File: config.mk
export PLATFORM = asap7
export DESIGN_NAME = regwb_arbiter
export DESIGN_NICKNAME = d
export VERILOG_FILES = /design/src/rtl/regwb_arbiter.sv
export SDC_FILE = /design/constraint.sdc
export NUM_CORES = 1
export LEC_CHECK = 0
export ABC_CLOCK_PERIOD_IN_PS = 590
export BUFFER_PORTS_ARGS = -buffer_cell BUFx2_ASAP7_75t_R
export CAP_MARGIN = 20
export CORE_UTILIZATION = 45
export CORNER = BC
export DETAILED_ROUTE_END_ITERATION = 7
export HOLD_SLACK_MARGIN = 10.0
export PLACE_DENSITY = 0.68
export SLEW_MARGIN = 15
export SYNTH_ARGS = -nofsm -noshare
export SYNTH_HDL_FRONTEND = slang
export SYNTH_SLANG_ARGS = --single-unit
export TNS_END_PERCENT = 1
File: constraint.sdc
# times in ps, capacitances in fF
create_clock -name clk -period 590 [get_ports clk]
set_clock_uncertainty 10 [all_clocks]
set_input_delay 0 -clock clk [delete_from_list [all_inputs] [get_ports clk]]
set_output_delay 0 -clock clk [all_outputs]
set_load 2 [all_outputs]
File: src/rtl/regwb_arbiter.sv
// regwb_arbiter: shares the register file's single write port between two
// writeback sources. Source A is the ALU path, source B the load/multi-cycle
// path. Each source owns a 1-entry holding buffer. Arbitration is fixed
// priority to A, except that B wins once it has waited MAX_WAIT cycles, and
// two entries for the same register always retire oldest first.
//
// Handshake: a transfer happens on the posedge where x_valid && x_ready.
// x_ready is high when buffer x is empty or is being granted this cycle, so a
// source that keeps winning can issue one write per cycle. The source must
// hold x_addr/x_data stable while x_valid is high and x_ready is low.
//
// Ports:
//   clk, rst                 clock, asynchronous active-high reset
//   a_valid/a_ready          source A handshake
//   a_addr, a_data           source A destination register and data
//   b_valid/b_ready          source B handshake
//   b_addr, b_data           source B destination register and data
//   regw, wr, wdata          registered register-file write port
//   busy                     per-register pending-write vector
//   q_addr, q_hit, q_data    forwarding lookup (only with REGWB_BYPASS_EN)
//
// Optional feature macro: REGWB_BYPASS_EN adds the forwarding lookup.

module regwb_arbiter #(
    parameter int MAX_WAIT   = 4,
    parameter bit R0_DISCARD = 1'b1
) (
    input  logic        clk,
    input  logic        rst,
    input  logic        a_valid,
    output logic        a_ready,
    input  logic [4:0]  a_addr,
    input  logic [31:0] a_data,
    input  logic        b_valid,
    output logic        b_ready,
    input  logic [4:0]  b_addr,
    input  logic [31:0] b_data,
    output logic        regw,
    output logic [4:0]  wr,
    output logic [31:0] wdata,
    output logic [31:0] busy
`ifdef REGWB_BYPASS_EN
    ,
    input  logic [4:0]  q_addr,
    output logic        q_hit,
    output logic [31:0] q_data
`endif
);

    // Holding buffers
    logic        a_v, b_v;
    logic [4:0]  a_ad, b_ad;
    logic [31:0] a_dt, b_dt;
    // Cycles B has been pending without a grant (saturating)
    logic [3:0]  wait_cnt;
    // 1 when B's entry was captured before A's (or on the same edge)
    logic        age_b;

    logic gnt_a, gnt_b;
    logic a_fire, b_fire, a_load, b_load;
    logic a_v_n, b_v_n;

    always_comb begin
        gnt_b = 1'b0;
        if (b_v) begin
            if (!a_v)
                gnt_b = 1'b1;
            else if (a_ad == b_ad)
                gnt_b = age_b;
            else
                gnt_b = (wait_cnt >= 4'(MAX_WAIT));
        end
        gnt_a = a_v && !gnt_b;
    end

    assign a_ready = !a_v || gnt_a;
    assign b_ready = !b_v || gnt_b;
    assign a_fire  = a_valid && a_ready;
    assign b_fire  = b_valid && b_ready;

    // Register-0 writes are accepted but never occupy a buffer or the port.
    assign a_load = a_fire && !(R0_DISCARD && (a_addr == 5'd0));
    assign b_load = b_fire && !(R0_DISCARD && (b_addr == 5'd0));

    // A transfer always lands in a buffer that is empty or being granted, so
    // the buffer's next state is simply whether the new entry was kept.
    assign a_v_n = a_fire ? a_load : (a_v && !gnt_a);
    assign b_v_n = b_fire ? b_load : (b_v && !gnt_b);

    always_ff @(posedge clk or posedge rst) begin
        if (rst) begin
            a_v      <= 1'b0;
            b_v      <= 1'b0;
            a_ad     <= 5'd0;
            b_ad     <= 5'd0;
            a_dt     <= 32'd0;
            b_dt     <= 32'd0;
            wait_cnt <= 4'd0;
            age_b    <= 1'b0;
            regw     <= 1'b0;
            wr       <= 5'd0;
            wdata    <= 32'd0;
        end else begin
            a_v <= a_v_n;
            b_v <= b_v_n;
            if (a_load) begin
                a_ad <= a_addr;
                a_dt <= a_data;
            end
            if (b_load) begin
                b_ad <= b_addr;
                b_dt <= b_data;
            end

            // The entry that stays while the other is refilled is the older.
            if (a_load && (b_load || b_v_n))
                age_b <= 1'b1;
            else if (b_load && a_v_n)
                age_b <= 1'b0;

            if (gnt_b || !b_v)
                wait_cnt <= 4'd0;
            else if (wait_cnt != 4'd15)
                wait_cnt <= wait_cnt + 4'd1;

            // wr/wdata hold their last values on idle cycles.
            if (gnt_a) begin
                regw  <= 1'b1;
                wr    <= a_ad;
                wdata <= a_dt;
            end else if (gnt_b) begin
                regw  <= 1'b1;
                wr    <= b_ad;
                wdata <= b_dt;
            end else begin
                regw  <= 1'b0;
            end
        end
    end

    // Built from registered state only; no path from a_valid/b_valid.
    always_comb begin
        busy = 32'd0;
        if (a_v)
            busy[a_ad] = 1'b1;
        if (b_v)
            busy[b_ad] = 1'b1;
        if (regw)
            busy[wr] = 1'b1;
        if (R0_DISCARD)
            busy[0] = 1'b0;
    end

`ifdef REGWB_BYPASS_EN
    logic q_ma, q_mb, q_mo;

    assign q_ma = a_v && (a_ad == q_addr);
    assign q_mb = b_v && (b_ad == q_addr);
    assign q_mo = regw && (wr == q_addr);

    always_comb begin
        q_hit  = (q_ma || q_mb || q_mo) && !(R0_DISCARD && (q_addr == 5'd0));
        q_data = 32'd0;
        // Youngest value wins: younger buffer, then older buffer, then port.
        if (q_ma && q_mb)
            q_data = age_b ? a_dt : b_dt;
        else if (q_ma)
            q_data = a_dt;
        else if (q_mb)
            q_data = b_dt;
        else if (q_mo)
            q_data = wdata;
    end
`else
    // Without the forwarding lookup the issue logic relies on busy alone.
`endif

endmodule

# After elaboration in Yosys (flattened, before gate mapping)
# Index checks and enable logic that the tools add are counted.
[classes] add_sub_neg=1 order_cmp=7 n_eq_ne=2 mux=24 bitwise=2 reduce_logical=26
[ops] cell="$mux W32" n=5
[ops] cell="$or A32 B32 Y32" n=2
[ops] cell="$lt A5 B6 Y1 const B" n=3
[ops] cell="$demux W1 S5" n=3
[ops] cell="$ge A5 B1 Y1 const B" n=3
[ops] cell="$logic_and A1 B1 Y1" n=12
[ops] cell="$mux W1" n=12
[ops] cell="$logic_not A5 Y1" n=2
[ops] cell="$mux W5" n=2
[ops] cell="$mux W4" n=2
[ops] cell="$logic_not A1 Y1" n=6
[ops] cell="$reduce_bool A2 Y1" n=3
[ops] cell="$eq A5 B5 Y1" n=1
[ops] cell="$add A4 B1 Y4 const B" n=1
[ops] cell="$ge A4 B3 Y1 const B" n=1
[ops] cell="$ne A4 B4 Y1 const B" n=1
[ops] cell="$logic_or A1 B1 Y1" n=3
[totals] regBits=119 inputBits=78 wordCells=73

# Depth between registers and ports, before layout
[depth] word_depth=13 mapped_depth=9 depth_no_buf=5

# Least setup slack after synthesis
# OpenSTA, ideal clock, no wires.
[synth_path] kind="register -> register" from="register a_ad[3]" to="register b_dt[31]" setup_time_ps=15.4 arrival_ps=209.1 setup_slack_ps=355.4 path_stages_with_launch=9 synth_period_minus_slack_ps=234.6 cell_sequence="DFFASRHQNx1 > BUFx6f > XOR2x1 > AO221x2 > OR4x2 > AO21x2 > BUFx12f > BUFx12f > AOI22x1"
[synth_via] elab_chain_cells=7
[synth_rtl] element="start: declaration" line="52" source="logic [4:0] a_ad, b_ad;"
[synth_rtl] element="start signal: assignment" line="107" source="a_ad <= a_addr;"
[synth_rtl] element="$eq A5 B5 Y1" line="68" source="else if (a_ad == b_ad)"
[synth_rtl] element="$mux W1" line="68"
[synth_rtl] element="$mux W1" line="66" source="if (!a_v)"
[synth_rtl] element="$mux W1" line="65" source="if (b_v) begin"
[synth_rtl] element="$logic_or A1 B1 Y1" line="77" source="assign b_ready = !b_v || gnt_b;"
[synth_rtl] element="via b_ready" line="35" source="output logic b_ready,"
[synth_rtl] element="$logic_and A1 B1 Y1" line="79" source="assign b_fire = b_valid && b_ready;"
[synth_rtl] element="$logic_and A1 B1 Y1" line="83" source="assign b_load = b_fire && !(R0_DISCARD && (b_addr == 5'd0));"
[synth_rtl] element="end signal: assignment" line="112" source="b_dt <= b_data;"
[synth_rtl] element="end: declaration" line="53" source="logic [31:0] a_dt, b_dt;"
# The timed path passes the listed nets, and every way through them passes these cells.
# A chain may end at the register's enable or synchronous reset.

# Worst setup path after layout
[layout_path] from="register b_ad[4]" to="output port b_ready"
[layout_via] elab_chain_cells=5
[layout_rtl] element="start: declaration" line="52"
[layout_rtl] element="start signal: assignment" line="111" source="b_ad <= b_addr;"
[layout_rtl] element="$eq A5 B5 Y1" line="68"
[layout_rtl] element="$mux W1" line="68"
[layout_rtl] element="$mux W1" line="66"
[layout_rtl] element="$mux W1" line="65"
[layout_rtl] element="$logic_or A1 B1 Y1" line="77"
[layout_rtl] element="end: declaration" line="35"
# Every way passes these cells.

==> flow_metrics.env <==
export IMPL_die_width_um=17.16
export IMPL_synth_area_sq_um=103.5
export IMPL_grt_pass1_wl_um=4101
export IMPL_max_freq_ghz=2.512
export IMPL_dp_slack_ps=258.8
export IMPL_gp_congestion=0.5754
export IMPL_swShare_pct=35.21
export IMPL_synthArstFlopShare_pct=100.0
export IMPL_via_per_inst=6.785
export IMPL_crit_required_ps=580
export IMPL_insertion_delay_ps=62
export IMPL_slowest_delay_ps=82
export IMPL_wirelength_um=3056
export IMPL_worst_r2r_setup_slack_ps=227
export IMPL_static_leakage_power_nw=76.74
export IMPL_p_seq_share_pct=35.2
export IMPL_slew_headroom_pct=31.60
export IMPL_gr_usage_all_layers_pct=10.64
export IMPL_crit_chain="INVx1 > AO221x2 > OR4x2 > AO21x2 > BUFx2"
export IMPL_clk_path_buf_depth=2
export IMPL_cts_root_buf="BUFx4"
export IMPL_period_needed_ps=398.1
export IMPL_yosys_area_top_type="DFFASRHQNx1"
export IMPL_crit_type="reg2out"
export IMPL_antennaDiodeCount=0
export IMPL_tns_ps=0
export IMPL_dpl_cell_count=976
export IMPL_maxSlewViolCount=0
export IMPL_io_pins=150
export IMPL_finalSetupViolCount=0
export IMPL_clock_sinks=119
export IMPL_ir_drop_mv=2.573
export IMPL_h_tree_depth=4
export IMPL_critPathSlowestCell="AO21x2"
export IMPL_p_per_area_nw_per_um2=7938
export IMPL_firstDrtPassIters=4
export IMPL_worst_pin_slew_ps=218.9
export IMPL_ctsResizeCount=0
export IMPL_final_fill_count=984
export IMPL_stdcell_count=1455
export IMPL_yosys_top_cells_count="DFFASRHQNx1, NOR2x1, AOI22x1"
export IMPL_drt_iter0_markers=226
export IMPL_worst_ep_arrival_time_ps=388
export IMPL_hp_class="in2reg"
export IMPL_fin_ws_ps=191.9
export IMPL_initial_core_util_pct=46.09
export IMPL_grt_pass1_vias=8104
export IMPL_crit_path_start_kind="flip-flop"
export IMPL_synth_top_area_share_pct=43.59
export IMPL_violations="hold timing"
export IMPL_fin_nets=1410
export IMPL_drc=0
export IMPL_syn_inst=653
export IMPL_final_antenna_net_count=0
export IMPL_drive_gt1_share_pct=52.19
export IMPL_total_power_w=0.001229
export IMPL_power_switching_w=0.0004326
export IMPL_cts_clk_slew_worst_paths_ps=11
export IMPL_finalCritPeriodShare_pct=67.47
export IMPL_syn_area_per_cell_sq_um=0.1585
export IMPL_cp_end_kind="output port"
export IMPL_overflow=0
export IMPL_maxCapViolCount=0
export IMPL_cts_buffers=17
export IMPL_status="finished, violations left"
export IMPL_p_int_w=0.0007960
export IMPL_p_clk_share_pct=29.2
export IMPL_yosysWarnings=1
export IMPL_grt_max_degree=45
export IMPL_core_sq_um=224.5
export IMPL_finalHoldViolCount=5
export IMPL_rsz0062_at_grt="no"
export IMPL_synth_area_leaders="DFFASRHQNx1, AOI22x1, AOI221x1"
export IMPL_path_max_fanout=42
export IMPL_yosysMostFrequentCell="DFFASRHQNx1"
export IMPL_fp_row_count=55
export IMPL_yosys_register_bits=119
export IMPL_die_h_um=17.16
export IMPL_num_vias=9872
export IMPL_holdWs_ps=-4.831
export IMPL_dpl_hpwl_um=1634
export IMPL_synthToLayoutAreaGrowth_pct=49.56
export IMPL_ys_seq_area_share_pct=43.59
export IMPL_die_area_sq_um=294.6
export IMPL_ys_flop_type="DFFASRHQNx1"
export IMPL_p_comb_share_pct=35.5
export IMPL_cts_tree="built"
export IMPL_ys_types=42
export IMPL_wire_per_inst_um=2.100
export IMPL_io_buffers=148
[worst max-delay path, delay by kind of cell, from the launching register on]
| family | cells | cell delay (ps) |
|---|---|---|
| compound gates | 2 | 118 |
| simple gates | 1 | 39 |
| buf+inv | 2 | 78 |
| flops | 1 | 71 |
[cells in the final DEF, fill, tap and decap left out, types with 6 or more instances in the layout]
cell         synthesis  routed
AND2x2              45      45
AND3x1              33      33
AND4x1              12      12
AO21x1              47      47
AO22x1              31      31
AO32x1               8       8
AOI221x1            38      38
AOI22x1             76      76
BUFx10               0      16
BUFx2               31     595
DFFASRHQNx1        119     119
INVx1               57      56
INVx3                0       6
NOR2x1              77      77
OR3x1                8       6
TIEHIx1              1     119
[through the flow]
step	util (%)	instance area [sq um]
after floorplan	-	108.7
after global placement	51.93	116.6
after detailed placement	52.07	116.9
after CTS	61.01	137.0
after global routing	68.94	154.8
final	68.94	154.8
[per-layer routing]
metal	routed length, um	up-vias	GRT usage (%)
M5	97	2	2.930
M1	-	3620	-
M2	979	5361	23.67
M6	1	0	0
M7	0	-	0
M3	1646	778	22.28
M4	330	111	2.964
[power by group through the flow]
stage | logic, W | registers, W | clock network [W]
2_1_floorplan | 0.000298 | 0.000407 | 0
3_3_place_gp | 0.000335 | 0.000436 | 0
3_5_place_dp | 0.000338 | 0.000436 | 0
4_1_cts | 0.000382 | 0.000431 | 0.000359
5_1_grt | 0.000454 | 0.000436 | 0.000370
6_report | 0.000437 | 0.000433 | 0.000359
[sequential cells by signal, summed over array words and instances, names as in the netlist, 4 cells and up]
register / count
wdata: 32
a_ad: 5
wait_cnt: 4
wr: 5
b_ad: 5
b_dt: 32
a_dt: 32
[timing repair]
action                                 in CTS  in global routing
endpoints found under the hold margin     196                153
setup buffers                               0                  0
hold buffers                              203                244
[cells by family (layout without fill, tap and decap cells)]
kind of cell	after synthesis	count (layout)	synth area share, %
AO/OA/AOI/OAI	222	222	30.39
other	2	120	0.08453
XOR/XNOR	5	5	0.7890
AND/OR/NAND/NOR	190	190	16.47
buffers and inverters	115	689	8.679
flip-flops	119	119	43.59
[final timing paths]
path                                 from          end  cells past startpoint
min in group asynchronous             rst  wait_cnt[1]                      8
worst max-delay path              b_ad[4]      b_ready                      5
worst min register to register   a_dt[16]    wdata[16]                      1
worst max register to register    b_ad[4]     b_dt[26]                      6
worst min-delay path            a_addr[4]      a_ad[4]                      7
max in group asynchronous             rst    wdata[25]                      9
[cell type report]
cell class | instances | area [sq um] | share of cell area (%)
Timing Repair Buffer | 599 | 43.96 | 28.40
Inverter | 58 | 2.581 | 1.667
Multi-Input combinational cell | 417 | 49.40 | 31.91
Tie cell | 120 | 5.249 | 3.391
Clock buffer | 23 | 4.534 | 2.930
Tap cell | 110 | 3.208 | 2.072
Clock inverter | 9 | 0.7436 | 0.4804
Sequential cell | 119 | 45.11 | 29.14
Power figures use the tool's default switching activity.
